### config.mk
export PLATFORM = ihp-sg13g2
export DESIGN_NAME = cpu_boot_sequencer_flat
export DESIGN_NICKNAME = d
export VERILOG_FILES = /design/src/rtl/cpu_boot_sequencer_if.sv /design/src/rtl/cpu_boot_sequencer.sv /design/src/flat_wrapper.sv
export SDC_FILE = /design/constraint.sdc
export NUM_CORES = 1
export LEC_CHECK = 0
export BUFFER_PORTS_ARGS = -buffer_cell sg13g2_buf_1
export CAP_MARGIN = 10
export CORE_UTILIZATION = 50
export CTS_CLUSTER_SIZE = 8
export DETAILED_ROUTE_END_ITERATION = 8
export PLACE_DENSITY = 0.78
export SKIP_LAST_GASP = 1
export SYNTH_ARGS = -nofsm -noshare
export SYNTH_HDL_FRONTEND = slang
export SYNTH_SLANG_ARGS = --single-unit
### constraint.sdc
create_clock -name clk -period 1.6 [get_ports clk]
set_clock_uncertainty 0.1 [all_clocks]
set_input_delay 0.08 -clock clk [delete_from_list [all_inputs] [get_ports clk]]
set_output_delay 0.08 -clock clk [all_outputs]
set_load 0.02 [all_outputs]
### src/rtl/cpu_boot_sequencer_if.sv
// Host program stream into the boot sequencer.
// Valid/ready: a word transfers on a rising edge where host_valid and host_ready are both high;
// host_data must be stable while host_valid is high, and ready never depends combinationally on valid.
interface cpu_boot_sequencer_if;
  logic        host_valid;
  logic [31:0] host_data;
  logic        host_ready;

  modport master (output host_valid, output host_data, input host_ready);
  modport slave  (input host_valid, input host_data, output host_ready);
endinterface

### src/rtl/cpu_boot_sequencer.sv
// Boot/run controller: streams a program into CPU instruction memory, holds the CPU in reset
// for a settle window, then releases it for a bounded or unbounded run.
module cpu_boot_sequencer #(
  parameter int          DEPTH         = 64,
  parameter int          CNT_W         = 7,
  parameter logic [31:0] BASE_ADDR     = 32'h0,
  parameter int          SETTLE_CYCLES = 2,
  parameter int          RUN_CYCLES    = 0
) (
  input  logic                  clk,
  input  logic                  rst,
  input  logic                  start,
  input  logic                  abort,
  input  logic [CNT_W-1:0]      prog_len,
  cpu_boot_sequencer_if.slave   host,
  output logic                  initialize,
  output logic [31:0]           init_addr,
  output logic [31:0]           init_data,
  output logic                  cpu_rst,
  output logic                  busy,
  output logic                  done,
  output logic                  error,
  output logic [CNT_W-1:0]      words_loaded,
  output logic [2:0]            state_dbg
);

  localparam logic [2:0] S_IDLE   = 3'd0;
  localparam logic [2:0] S_LOAD   = 3'd1;
  localparam logic [2:0] S_SETTLE = 3'd2;
  localparam logic [2:0] S_RUN    = 3'd3;
  localparam logic [2:0] S_DONE   = 3'd4;

  logic [2:0]       state, state_nxt;
  logic [CNT_W-1:0] len, index;
  logic [31:0]      settle_cnt, run_cnt;
  logic             start_ok, start_bad, hs, last_word;

  assign state_dbg = state;

  always_comb begin
    start_ok  = 1'b0;
    start_bad = 1'b0;
    if (!abort && start && (state == S_IDLE || state == S_DONE)) begin
      if (prog_len != '0 && prog_len <= CNT_W'(DEPTH)) start_ok  = 1'b1;
      else                                             start_bad = 1'b1;
    end
    // abort drops any handshake landing in the same cycle
    hs        = (state == S_LOAD) && host.host_valid && host.host_ready && !abort;
    last_word = (index == len - CNT_W'(1));

    state_nxt = state;
    case (state)
      S_IDLE, S_DONE: if (start_ok) state_nxt = S_LOAD;
      S_LOAD:         if (hs && last_word) state_nxt = S_SETTLE;
      S_SETTLE:       if (settle_cnt == '0) state_nxt = S_RUN;
      S_RUN:          if (RUN_CYCLES != 0 && run_cnt == 32'(RUN_CYCLES - 1)) state_nxt = S_DONE;
      default:        state_nxt = S_IDLE;
    endcase
    if (abort) state_nxt = S_IDLE;
  end

  // Outputs are registered from the next state so they line up with the state they describe.
  always_ff @(posedge clk or negedge rst) begin
    if (!rst) begin
      state           <= S_IDLE;
      host.host_ready <= 1'b0;
      cpu_rst         <= 1'b1;
      busy            <= 1'b0;
      done            <= 1'b0;
      error           <= 1'b0;
      initialize      <= 1'b0;
      init_addr       <= '0;
      init_data       <= '0;
      words_loaded    <= '0;
      len             <= '0;
      index           <= '0;
      settle_cnt      <= '0;
      run_cnt         <= '0;
    end else begin
      state           <= state_nxt;
      host.host_ready <= (state_nxt == S_LOAD);
      cpu_rst         <= (state_nxt != S_RUN);
      busy            <= (state_nxt inside {S_LOAD, S_SETTLE, S_RUN});
      done            <= (state_nxt == S_DONE);
      initialize      <= hs;

      if (start_ok) begin
        len          <= prog_len;
        index        <= '0;
        words_loaded <= '0;
        error        <= 1'b0;
      end else if (start_bad) begin
        error <= 1'b1;
      end

      if (hs) begin
        init_addr    <= BASE_ADDR + (32'(index) << 2);
        init_data    <= host.host_data;
        words_loaded <= words_loaded + CNT_W'(1);
        if (!last_word) index <= index + CNT_W'(1);
      end

      // The final write cycle is the first SETTLE cycle, so the reset-only window follows it.
      if (state == S_LOAD && state_nxt == S_SETTLE)
        settle_cnt <= 32'(SETTLE_CYCLES);
      else if (state == S_SETTLE && settle_cnt != '0)
        settle_cnt <= settle_cnt - 32'd1;

      if (state != S_RUN && state_nxt == S_RUN)
        run_cnt <= '0;
      else if (state == S_RUN)
        run_cnt <= run_cnt + 32'd1;
    end
  end

endmodule

### src/flat_wrapper.sv
// flat-port wrapper written by rule: the top's interface ports become plain ports
module cpu_boot_sequencer_flat 
#(
  parameter int          DEPTH         = 64,
  parameter int          CNT_W         = 7,
  parameter logic [31:0] BASE_ADDR     = 32'h0,
  parameter int          SETTLE_CYCLES = 2,
  parameter int          RUN_CYCLES    = 0
)
  (clk, rst, start, abort, prog_len, initialize, init_addr, init_data, cpu_rst, busy, done, error, words_loaded, state_dbg, host_host_valid, host_host_data, host_host_ready);
  cpu_boot_sequencer_if host_i ();
  input  logic clk;
  input  logic rst;
  input  logic start;
  input  logic abort;
  input  logic [CNT_W-1:0] prog_len;
  output logic initialize;
  output logic [31:0] init_addr;
  output logic [31:0] init_data;
  output logic cpu_rst;
  output logic busy;
  output logic done;
  output logic error;
  output logic [CNT_W-1:0] words_loaded;
  output logic [2:0] state_dbg;
  input wire logic [$bits(host_i.host_valid)-1:0] host_host_valid;
  input wire logic [$bits(host_i.host_data)-1:0] host_host_data;
  output wire logic [$bits(host_i.host_ready)-1:0] host_host_ready;
  assign host_i.host_valid = host_host_valid;
  assign host_i.host_data = host_host_data;
  assign host_host_ready = host_i.host_ready;
  cpu_boot_sequencer #(.DEPTH(DEPTH), .CNT_W(CNT_W), .BASE_ADDR(BASE_ADDR), .SETTLE_CYCLES(SETTLE_CYCLES), .RUN_CYCLES(RUN_CYCLES)) u_core (.clk(clk), .rst(rst), .start(start), .abort(abort), .prog_len(prog_len), .host(host_i), .initialize(initialize), .init_addr(init_addr), .init_data(init_data), .cpu_rst(cpu_rst), .busy(busy), .done(done), .error(error), .words_loaded(words_loaded), .state_dbg(state_dbg));
endmodule
## Word level (Yosys, flattened, before mapping)

Index checks and enable logic that the tools add are counted.

| storage, ports and cells | value |
|---|---|
| flip-flop bits (word level) | 101 |
| bits of input ports | 44 |
| output and inout port bits | 80 |
| logic and storage cells | 66 |

| cells by class | value |
|---|---|
| eq/ne operators | 10 |
| add/subtract/negate cells | 4 |
| $lt $le $gt $ge | 1 |
| reduce and logical (&&, ||, !) cells | 20 |
| mux-type cells | 18 |

Operators with widths:

| operator | number |
|---|---|
| 32-bit 2-to-1 mux | 2 |
| 7-bit 2-to-1 mux | 5 |
| 32-bit zero test | 1 |
| 32-bit nonzero test | 1 |
| 32-bit by 1-bit subtractor with 32-bit output (second input constant) | 1 |
| 7-bit by 1-bit adder with 7-bit output (second input constant) | 2 |
| 3-bit by 2-bit equality test with 1-bit output (second input constant) | 4 |
| 3-bit 2-to-1 mux | 4 |
| 3-bit case mux with 4 select lines | 1 |
| 1-bit logical AND | 9 |
| 7-bit equality test | 1 |
| 7-bit <= comparator (second input constant) | 1 |
| 7-bit nonzero test | 1 |
| 7-bit by 1-bit subtractor with 7-bit output (second input constant) | 1 |
| 3-bit by 1-bit equality test with 1-bit output (second input constant) | 2 |
| 3-bit equality test (second input constant) | 2 |
| 1-bit 2-to-1 mux | 6 |
| 2-bit nonzero test | 3 |
| 3-bit zero test | 1 |
| 3-bit by 2-bit inequality test with 1-bit output (second input constant) | 1 |
| 3-bit nonzero test | 1 |
| 2-bit OR reduction | 1 |
| 1-bit zero test | 1 |
| 1-bit logical OR | 1 |

## Logic depth before layout (Yosys ltp)

Gate-level depths: netlist (run 1).

| logic depth | value |
|---|---|
| depth in word-level cells | 11 |
| depth in mapped cells | 10 |
| depth with buffers taken out | 6 |

## Worst setup path after synthesis (run 1)

OpenSTA, ideal clock, no wires.

| timing path | value |
|---|---|
| kind | register to register |
| from | reg u_core.settle_cnt[10] |
| to | reg u_core.settle_cnt[23] |
| path buffers | 1 |
| cell stages (with the launch flop) | 8 |
| data arrival time | 1.241 ns |
| setup time | 0.118 ns |
| clock period less this slack | 1.459 ns |
| data required time | 1.382 ns |
| slack | 0.141 ns |
| path through | dfrbpq_1 nor4_2 nand3_1 or4_1 buf_4 nand2b_2 or3_1 mux2_1 |

| on the way | value |
|---|---|
| cells in the longest elaborated chain, start to end | 7 |
| elaborated cells on any way between the ends | 12 |
| classes of those cells | add/sub: 1; eq/ne: 1; mux: 5; reduce/logical: 5 |

RTL lines:

| item | line | RTL |
|---|---|---|
| start: declaration | cpu_boot_sequencer.sv:35 | `logic [31:0] settle_cnt, run_cnt;` |
| start signal: assignment | cpu_boot_sequencer.sv:105 | `settle_cnt <= 32'(SETTLE_CYCLES);` |
| start signal: assignment | cpu_boot_sequencer.sv:107 | `settle_cnt <= settle_cnt - 32'd1;` |
| parallel branches: the longest is 7 deep, another holds 32-bit by 1-bit subtractor with 32-bit output | -- |  |

Parallel ways; which one is timed is not known. The select of a mux whose other input is x is not followed.
A chain may end at the register's enable or synchronous reset.

## Worst setup path in the final report (run 1)

| timing path | value |
|---|---|
| from | reg u_core.len[0] |
| to | reg u_core.index[5] |

| on the way | value |
|---|---|
| cells in the longest elaborated chain, start to end | 4 |

RTL lines:

| item | line | RTL |
|---|---|---|
| start: declaration | cpu_boot_sequencer.sv:34 | `logic [CNT_W-1:0] len, index;` |
| start signal: assignment | cpu_boot_sequencer.sv:88 | `len <= prog_len;` |
| 7-bit by 1-bit subtractor with 7-bit output | cpu_boot_sequencer.sv:49 | `last_word = (index == len - CNT_W'(1));` |
| 7-bit equality test | cpu_boot_sequencer.sv:49 |  |
| 7-bit 2-to-1 mux | cpu_boot_sequencer.sv:100 | `if (!last_word) index <= index + CNT_W'(1);` |
| 7-bit 2-to-1 mux | cpu_boot_sequencer.sv:96 | `if (hs) begin` |
| end signal: assignment | cpu_boot_sequencer.sv:100 |  |
| end: declaration | cpu_boot_sequencer.sv:34 |  |

No other way between the ends.

==> metrics, run 1 <==
status complete, but fails checks; failing checks fanout limit; Hold Fails Final Rpt 0; CP Capture Type flop; Slew Limit Fails 0; DRC errors left 0; Setup Slack @ Placement 0.06058 ns; Hold Path Depth 4; max cap viols 0; Sw Ratio 17.00%; ANT cells 0; initial DRC count 371; Max H-tree Level 4; Clock Path Buffers 2; Clock power frac 25.6%; placed cells 602; Synth Instances 466; Post-Synthesis Cell Area 8756 sq um; f_max 655.4 MHz; Req. time, crit path 1.72 ns; CTS tree done; largest net degree at the start of global routing 17; hpwl dp 12750 microns; Hold Path Class in -> reg; Area contributors post-synth dfrbpq_1 56%, mux2_1 9.9%, o21ai_1 5.3%, nor2_1 2.9%, buf_1 2.7%; Setup violations, final 0; Area growth syn-to-layout 24.39%; share of layout cells above drive strength 1 6.342%; antenna violations before repair 0; Final period util 95.37%; min cycle time layout 1.526 ns; wire per inst 25.55 microns; Slew @ Worst Pin 0.2663 ns; setup slack after layout 0.07410 ns; first-pass GRT wire length 27550 microns; WS Path Type reg -> reg; DIE WIDTH 167.3 microns; RSZ-0062 raised after global routing true; max-fanout violation count 1; Top Ports 124; startpoint types flop; Reg2Reg Setup Slack 0.07 ns; Final Power 5.442 mW; total wire length 17320 microns; crit-path max FO 7; Total GRT Usage 8.546%; number of buffers created by CTS 17; top cell type's share of synthesized area 55.95%; Syn Area/Cell 18.79 sq um; static leakage power 454.6 nW; routability cong. 0.5684; RR Endpoint u_core.index[5]$_DFF_PN0_; Post-DP Area 9682 sq um; Post-DRT Antenna Nets 0; Via-to-Cell Ratio 6.022; NetSw 0.9254 mW; pwr dens 499.7 nW/um^2; main flop type after synthesis dfrbpq_1; Clock Tree Root buf_4; R2R Path Start u_core.len[0]$_DFFE_PN0P_; worst-skew pair later-pin latency 0.34 ns; Worst-path clk slew 0.04 ns; Core ar. 16960 sq um; Worst Hold Path EP u_core.init_addr[8]$_DFFE_PN0P_; slew margin rel. 89.38%; FF-to-FF path depth 7; Yosys cell types 37; sequential area share after synthesis 55.95%; flops & latches, synth 100; hold path start host_host_valid; Filler cells 792; sequential power share 65.9%; largest area contributor in the synthesized netlist dfrbpq_1; NumNets Final 712; CP Data Arrival Time 1.65 ns; Tapcells 0; Synth warnings 1; Max VDD drop 0.01276 V; Vias 4083; die height 167.3 microns; grt total ovfl 0; row count 34; P_int 4.517 mW; logic gate share of total power 8.6%; Non-Filler Instances 678; die area 28000 sq um; vias in the first global route 4197; First-pass DRT Iterations 4; Starting Density 51.61%; clock sinks 100; Port Buffer Count 98; post-route cell area 10890 sq um
## synth_stat cells, types with 5 or more instances
library cell and n:
nor2_1 35, nand4_1 6, or2_1 5, nor3_1 14, a21oi_1 21, dfrbpq_1 100, nand2_1 21, a21o_1 8
nor2b_1 5, nand2b_1 9, xor2_1 5, or3_1 7, nor4_1 7, inv_1 23, buf_2 10, nand3_1 11
mux2_1 48, buf_1 32, and2_1 7, xnor2_1 6, and3_1 5, o21ai_1 51, buf_4 5
## state kept, by name (all words and copies together), names as in the netlist
name	flops
u_core.busy	1
u_core.cpu_rst	1
u_core.done	1
u_core.error	1
u_core.host.host_ready	1
u_core.index	7
u_core.init_addr	7
u_core.init_data	32
u_core.initialize	1
u_core.len	7
u_core.settle_cnt	32
u_core.state_dbg	2
u_core.words_loaded	7
## critical path, stage by stage (launching register included)
cell	delay, ns
dfrbpq_1	0.22
or4_1	0.24
nor2_1	0.09
a221oi_1	0.10
and3_2	0.16
buf_1	0.12
nor3_1	0.19
mux2_1	0.20
## cells by family after synthesis
group           synth area share [%]
buf+inv                        6.216
xor+xnor                       1.823
simple gates                   16.85
flops                          55.95
compound gates                 8.910
mux                            10.17
other cells                  0.08288
## metal layers
| metal | GRT usage (%) | wire [microns] | vias to the layer above |
|---|---|---|---|
| Metal3 | 12.83 | 7770 | 142 |
| Metal1 | - | - | 2059 |
| Metal5 | 0 | 0 | - |
| Metal4 | 0.5527 | 873 | 0 |
| Metal2 | 21.93 | 8680 | 1882 |
## layout make-up
type	instances	area, sq um	share of cell area, %
sequential	100	4899	44.98
multi-input combinational	294	3320	30.48
timing repair buffer	207	1909	17.52
clock buffer	17	391.9	3.598
tie	25	181.4	1.666
inverter	23	125.2	1.149
clock inverter	12	65.32	0.5997
## worst max-delay path by stage
stage,start,to,slack [ns],depth (start not counted)
after floorplan,u_core.settle_cnt[10]$_DFFE_PN0P_,u_core.settle_cnt[23]$_DFFE_PN0P_,0.14,7
after global placement,u_core.settle_cnt[11]$_DFFE_PN0P_,u_core.settle_cnt[23]$_DFFE_PN0P_,0.12,6
after detailed placement,u_core.settle_cnt[11]$_DFFE_PN0P_,u_core.settle_cnt[23]$_DFFE_PN0P_,0.06,6
after CTS,u_core.settle_cnt[11]$_DFFE_PN0P_,u_core.settle_cnt[23]$_DFFE_PN0P_,0.04,6
after global routing,u_core.index[6]$_DFF_PN0_,u_core.settle_cnt[25]$_DFFE_PN0P_,-0.02,7
final,u_core.len[0]$_DFFE_PN0P_,u_core.index[5]$_DFF_PN0_,0.07,7
## power groups by stage
stage | Sequential (mW) | Clock [mW] | Combinational (mW)
floorplan | 3.65 | 0 | 0.224
global placement | 3.62 | 0 | 0.383
detailed placement | 3.62 | 0 | 0.394
CTS | 3.58 | 1.43 | 0.460
global route | 3.60 | 1.51 | 0.510
finish | 3.58 | 1.39 | 0.466
## layout by cell type (no fill, tap or decap), types with 8 or more instances in the layout
cell,n
a21o_1,8
tielo,25
a21oi_1,21
nor3_1,13
dlygate4sd3_1,42
nand2b_1,9
buf_8,16
buf_1,157
nand3_1,11
nand2_1,20
dfrbpq_1,100
inv_1,35
mux2_1,48
nor2_1,34
o21ai_1,51
## stage by stage
stage	hold WS [ns]	util (%)	TNS (ns)
finish	0.02879	64.20	0
CTS	0.007782	63.81	0
floorplan	0.07701	-	0
detailed placement	0.1703	57.07	0
global route	0.01876	64.20	-0.07406
global placement	0.1670	57.07	0
## what timing repair did
| action | in CTS | in global routing |
|---|---|---|
| endpoints found under the setup margin | 0 | 29 |
| hold buffers | 42 | 0 |
| endpoints found under the hold margin | 46 | 0 |
| setup buffers | 0 | 5 |
| gates resized for setup | 0 | 7 |
Note: power is estimated with default switching activity, not from simulation.
==> run 2: changes to the inputs <==
--- a/config.mk
+++ b/config.mk
@@ -15,3 +15,4 @@
 export SYNTH_ARGS = -nofsm -noshare
 export SYNTH_HDL_FRONTEND = slang
 export SYNTH_SLANG_ARGS = --single-unit
+export TNS_END_PERCENT = 5
==> constraint.sdc (replaced) <==
create_clock -name clk -period 2 [get_ports clk]
set_clock_uncertainty 0.1 [all_clocks]
set_input_delay 0.1 -clock clk [delete_from_list [all_inputs] [get_ports clk]]
set_output_delay 0.1 -clock clk [all_outputs]
set_load 0.02 [all_outputs]
==> run 2 against run 1 <==
- the run still ends with fanout limit unresolved
- core utilization fell by 1.0 points
- total power fell by 20%
- first-iteration DRC count fell by 22%
- largest cell class unchanged
==> metrics, run 2 (same netlist as run 1, synthesis figures left out) <==
NumNets Final 691; largest registers u_core.init_data (32), u_core.settle_cnt (32); Total GRT Usage 8.630%; WS Path Type reg -> reg; slew margin rel. 88.75%; ANT cells 0; Clock Path Buffers 2; CP Capture Type flop; Metal3 usage 12.77%; family with the most delay on the worst path simple AND/OR/NAND/NOR gates; Starting Density 51.61%; Sw Ratio 17.11%; DIE WIDTH 167.3 microns; post_cts resized 0; failing checks fanout limit; Worst-path clk slew 0.04 ns; share of layout cells above drive strength 1 5.175%; RR Endpoint u_core.settle_cnt[1]$_DFFE_PN0P_; max-fanout violation count 1; Reg2Reg Setup Slack 0.28 ns; Hold Fails Final Rpt 0; logic gate share of total power 8.4%; Max H-tree Level 4; Hold Path Depth 5; layer with the highest usage Metal2; routability cong. 0.5630; CP Data Arrival Time 1.83 ns; Final Power 4.358 mW; max cap viols 0; Req. time, crit path 2.11 ns; initial DRC count 288; Final period util 85.81%; status complete, but fails checks; number of buffers created by CTS 17; critical-path cell list nor4_2, nand3_1, or3_2, o21ai_1, buf_1, buf_1, or3_2, nand3_1; total wire length 17420 microns; Worst Hold Path EP u_core.words_loaded[3]$_DFFE_PN0P_; Buf+Inv Stages, Crit Path 2; Slew Limit Fails 0; GR Layer Usage Metal4 0.3414%; Port Buffer Count 98; Top Ports 124; antenna violations before repair 0; FF-to-FF path depth 8; Max VDD drop 0.005604 V; Tapcells 0; static leakage power 464.4 nW; R2R Path Start u_core.settle_cnt[10]$_DFFE_PN0P_; hpwl dp 12500 microns; wire per inst 26.52 microns; DRC errors left 0; pwr dens 406.7 nW/um^2; row count 34; startpoint types flop; Metal2 wire length 9195 microns; Setup violations, final 0; die height 167.3 microns; worst-skew pair later-pin latency 0.34 ns; Vias 3931; Metal4 Routed Length 599 microns; P_int 3.612 mW; Setup TNS 0 ns; commonest non-fill, non-tap cells in the layout 140 x buf_1, 100 x dfrbpq_1, 51 x o21ai_1, 48 x mux2_1, 43 x dlygate4sd3_1; most common cell after layout, fill and taps aside buf_1; Post-DRT Antenna Nets 0; largest net degree at the start of global routing 17; Clock power frac 25.6%; Via-to-Cell Ratio 5.983; slowest CP cell dfrbpq_1; First-pass DRT Iterations 4; NetSw 0.7456 mW; Worst path max stage delay 0.23 ns; wire length on Metal3 7627 microns; grt total ovfl 0; Clock Tree Root buf_4; clock sinks 100; first-pass GRT wire length 27670 microns; die area 28000 sq um; RSZ-0062 raised after global routing false; CTS tree done; Area growth syn-to-layout 22.36%; grt Metal2 use 22.61%; f_max 582.7 MHz; sequential power share 65.9%; vias in the first global route 4018; Slew @ Worst Pin 0.2821 ns; crit-path max FO 7; hold path start host_host_valid; Hold Path Class in -> reg; Core ar. 16960 sq um; min cycle time layout 1.716 ns
## run 2: cell types whose count changed in the layout (fill, tap and decap cells not counted)
| cell | delta |
|---|---|
| buf_1 | -17 |
| buf_2 | -3 |
| buf_4 | -2 |
| and3_1 | +1 |
| and3_2 | -1 |
| dlygate4sd3_1 | +1 |
| nand2_1 | +1 |
| nand2_2 | -1 |
| nor2_1 | +1 |
| nor2_2 | -1 |
| nor3_1 | +1 |
| nor3_2 | -1 |
## run 2: cell type report
type / instances / area (sq um)
clock buffer: 17 / 391.9
sequential: 100 / 4899
fill: 799 / 6251
inverter: 23 / 125.2
clock inverter: 12 / 65.32
timing repair buffer: 186 / 1745
multi-input combinational: 294 / 3306
tie: 25 / 181.4
## run 2: power groups by stage
stage                     Combinational (mW)  Sequential (mW)  Clock (mW)
after CTS                              0.362             2.87        1.14
after detailed placement               0.306             2.90           0
final                                  0.368             2.87        1.12
after global placement                 0.297             2.90           0
after floorplan                        0.179             2.92           0
after global routing                   0.403             2.88        1.23
## run 2: repair_timing
action / CTS / global route
hold buffers: 43 / 0
endpoints found under the hold margin: 45 / 0
setup buffers: 0 / 0
## run 2: per-layer routing
metal / part of all wire, % / vias to the layer above
Metal2: 53 / 1808
Metal4: 3.4 / 0
Metal1: - / 2012
Metal5: 0 / -
Metal3: 44 / 111
## run 2: how the worst max path moves through the flow
stage / start / end / slack (ns) / cells after the start
final: u_core.settle_cnt[10]$_DFFE_PN0P_ / u_core.settle_cnt[1]$_DFFE_PN0P_ / 0.28 / 8
after global routing: u_core.settle_cnt[10]$_DFFE_PN0P_ / u_core.settle_cnt[1]$_DFFE_PN0P_ / 0.14 / 8
after CTS: u_core.settle_cnt[10]$_DFFE_PN0P_ / u_core.settle_cnt[1]$_DFFE_PN0P_ / 0.31 / 8
after detailed placement: u_core.settle_cnt[10]$_DFFE_PN0P_ / u_core.settle_cnt[1]$_DFFE_PN0P_ / 0.32 / 8
after global placement: u_core.len[6]$_DFFE_PN0P_ / u_core.settle_cnt[10]$_DFFE_PN0P_ / 0.39 / 7
after floorplan: u_core.settle_cnt[10]$_DFFE_PN0P_ / u_core.settle_cnt[23]$_DFFE_PN0P_ / 0.54 / 7
## run 2: worst reg2reg max path: cells and delay by family (launching register included)
kind / cells / stage delay, ns
AO/OA/AOI/OAI: 1 / 0.15
flip-flops: 1 / 0.23
AND/OR/NAND/NOR: 5 / 0.80
buffers and inverters: 2 / 0.32
## run 2: metrics by stage
step	area [sq um]	hold slack [ns]	instances	setup WS, ns	utilization [%]
finish	10710	0.03671	657	0.2837	63.16
global route	10710	0.02750	657	0.1401	63.16
CTS	10710	0.01912	657	0.3054	63.16
detailed placement	9555	0.1747	585	0.3241	56.32
global placement	9555	0.1732	585	0.3914	56.32
floorplan	8930	0.09701	490	0.5412	-
==> run 3: changes to the inputs <==
--- a/config.mk
+++ b/config.mk
@@ -7,12 +7,11 @@
 export LEC_CHECK = 0
 export BUFFER_PORTS_ARGS = -buffer_cell sg13g2_buf_1
 export CAP_MARGIN = 10
-export CORE_UTILIZATION = 50
+export CORE_UTILIZATION = 49
 export CTS_CLUSTER_SIZE = 8
 export DETAILED_ROUTE_END_ITERATION = 8
-export PLACE_DENSITY = 0.78
+export PLACE_DENSITY = 0.8
 export SKIP_LAST_GASP = 1
 export SYNTH_ARGS = -nofsm -noshare
 export SYNTH_HDL_FRONTEND = slang
 export SYNTH_SLANG_ARGS = --single-unit
-export TNS_END_PERCENT = 5
==> constraint.sdc (replaced) <==
create_clock -name clk -period 1.5 [get_ports clk]
set_clock_uncertainty 0.1 [all_clocks]
set_input_delay 0.075 -clock clk [delete_from_list [all_inputs] [get_ports clk]]
set_output_delay 0.075 -clock clk [all_outputs]
set_load 0.02 [all_outputs]
==> run 3 against run 2 <==
- the run ends with fanout limit, setup timing unresolved
- final cell count is 6.8% higher
- core utilization is 2.9 points higher
- clock-buffer cell count stayed put
- hold slack better by 0.017 ns
- die area is 1.6% higher
- sequential power is 33% higher
- first-iteration DRC count is 4.5% lower
- largest cell class unchanged
==> metrics, run 3 (same netlist as run 1, synthesis figures left out) <==
post-route cell area 11290 sq um; routability cong. 0.5586; Max H-tree Level 4; CTS tree done; wire per inst 26.48 microns; ANT cells 0; Total GRT Usage 8.661%; Worst-path clk slew 0.04 ns; max-fanout violation count 1; antenna violations before repair 0; failing checks fanout limit, setup timing; NetSw 1.013 mW; largest net degree at the start of global routing 17; hold path start host_host_valid; DIE WIDTH 168.7 microns; max cap viols 0; total wire length 18590 microns; Req. time, crit path 1.59 ns; number of buffers created by CTS 17; Worst Hold Path EP u_core.words_loaded[1]$_DFFE_PN0P_; row count 34; sequential power share 65.3%; Post-DP Area 9789 sq um; f_max 663.6 MHz; Tapcells 0; largest registers u_core.init_data (32), u_core.settle_cnt (32); Starting Density 51.24%; RR Endpoint u_core.settle_cnt[9]$_DFFE_PN0P_; Port Buffer Count 98; hpwl dp 13410 microns; Via-to-Cell Ratio 5.903; CP Capture Type flop; share of layout cells above drive strength 1 11.11%; Slew @ Worst Pin 0.2768 ns; slew margin rel. 88.96%; P_int 4.840 mW; RSZ-0062 raised after global routing true; First-pass DRT Iterations 4; status complete, but fails checks; Clock power frac 25.3%; Reg2Reg Setup Slack -0.007 ns; Hold Path Depth 6; Hold Path Class in -> reg; Vias 4144; crit-path max FO 6; R2R Path Start u_core.settle_cnt[10]$_DFFE_PN0P_; Core ar. 17090 sq um; Filler cells 746; setup slack after layout -0.006875 ns; Max VDD drop 0.006281 V; Area growth syn-to-layout 28.89%; Hold Fails Final Rpt 0; logic gate share of total power 9.4%; CP Data Arrival Time 1.60 ns; Clock Tree Root buf_4; die height 168.7 microns; commonest non-fill, non-tap cells in the layout 174 x buf_1, 91 x dfrbpq_1, 51 x o21ai_1, 48 x mux2_1, 41 x dlygate4sd3_1; FF-to-FF path depth 7; Slew Limit Fails 0; min cycle time layout 1.507 ns; Post-DRT Antenna Nets 0; WS Path Type reg -> reg; initial DRC count 275; Final period util 100.5%; die area 28450 sq um; first-pass GRT wire length 28470 microns; static leakage power 451.6 nW; pwr dens 518.7 nW/um^2; Clock Path Buffers 2; Top Ports 124; startpoint types flop; NumNets Final 736; grt total ovfl 0; Setup violations, final 1; worst-skew pair later-pin latency 0.33 ns; DRC errors left 0; vias in the first global route 4272; most common cell after layout, fill and taps aside buf_1; clock sinks 100; Final Power 5.853 mW; Sw Ratio 17.31%
[run 3: cell count changes in the layout (fill, tap and decap cells not counted), moves of 3 or more]
cell	change
buf_1	+34
dfrbpq_1	-9
dfrbpq_2	+9
buf_8	+6
nor2_1	-6
nor2_2	+6
nor3_1	-6
nor3_2	+6
buf_2	+4
buf_4	+3
nor4_1	-3
nor4_2	+3
[run 3: metal layers]
layer	vias to the layer above	GRT usage (%)	wire length (microns)
Metal1	2111	-	-
Metal4	0	0.2880	703
Metal3	109	12.90	7918
Metal2	1924	22.60	9965
Metal5	-	0	0
[run 3: area by class of cell]
class / instances / area (sq um) / share of cell area, %
Inverter: 23 / 127.0 / 1.125
Clock inverter: 12 / 65.32 / 0.5788
Sequential cell: 100 / 4915 / 43.55
Tie cell: 25 / 181.4 / 1.608
Clock buffer: 17 / 391.9 / 3.473
Multi-Input combinational cell: 294 / 3424 / 30.34
Timing Repair Buffer: 231 / 2181 / 19.32
[run 3: how the worst max path moves through the flow]
| stage | cells past startpoint | start | slack (ns) | endpoint |
|---|---|---|---|---|
| final | 7 | u_core.settle_cnt[10]$_DFFE_PN0P_ | -0.007 | u_core.settle_cnt[9]$_DFFE_PN0P_ |
| after detailed placement | 7 | u_core.settle_cnt[15]$_DFFE_PN0P_ | -0.04 | u_core.settle_cnt[9]$_DFFE_PN0P_ |
| after global placement | 7 | u_core.settle_cnt[12]$_DFFE_PN0P_ | 0.02 | u_core.settle_cnt[27]$_DFFE_PN0P_ |
| after floorplan | 7 | u_core.settle_cnt[10]$_DFFE_PN0P_ | 0.04 | u_core.settle_cnt[23]$_DFFE_PN0P_ |
| after CTS | 8 | u_core.len[6]$_DFFE_PN0P_ | -0.0006 | u_core.index[5]$_DFF_PN0_ |
| after global routing | 8 | u_core.len[6]$_DFFE_PN0P_ | -0.09 | u_core.index[5]$_DFF_PN0_ |
[run 3: worst max-delay path: stages (launching register included)]
cell      delay, ns
dfrbpq_2       0.19
nor4_2         0.15
nand3_1        0.16
or3_2          0.21
o21ai_1        0.16
buf_2          0.15
nand2b_2       0.12
o21ai_1        0.13
[run 3: repair_timing]
item,CTS,global route
gates resized for setup,7,40
hold buffers,41,0
setup buffers,4,15
hold endpoints to repair,46,0
setup endpoints to repair,33,63
pin swaps,7,21
[run 3: through the flow]
step                instances  setup slack (ns)  utilization, %  setup TNS (ns)  hold slack (ns)
global placement          613           0.01983           57.28               0           0.1637
floorplan                 490           0.04118               -               0          0.07201
finish                    702         -0.006875           66.04       -0.006875          0.05363
global route              702          -0.08558           66.04          -1.743          0.05202
CTS                       687        -0.0006419           64.20      -0.0006419          0.06347
detailed placement        613          -0.04061           57.28         -0.2300           0.1692
[run 3: power by group through the flow]
| stage | clock, mW | sequential (mW) | combinational [mW] |
|---|---|---|---|
| floorplan | 0 | 3.89 | 0.239 |
| global placement | 0 | 3.85 | 0.437 |
| detailed placement | 0 | 3.85 | 0.454 |
| CTS | 1.51 | 3.81 | 0.530 |
| global route | 1.63 | 3.83 | 0.597 |
| finish | 1.48 | 3.82 | 0.548 |
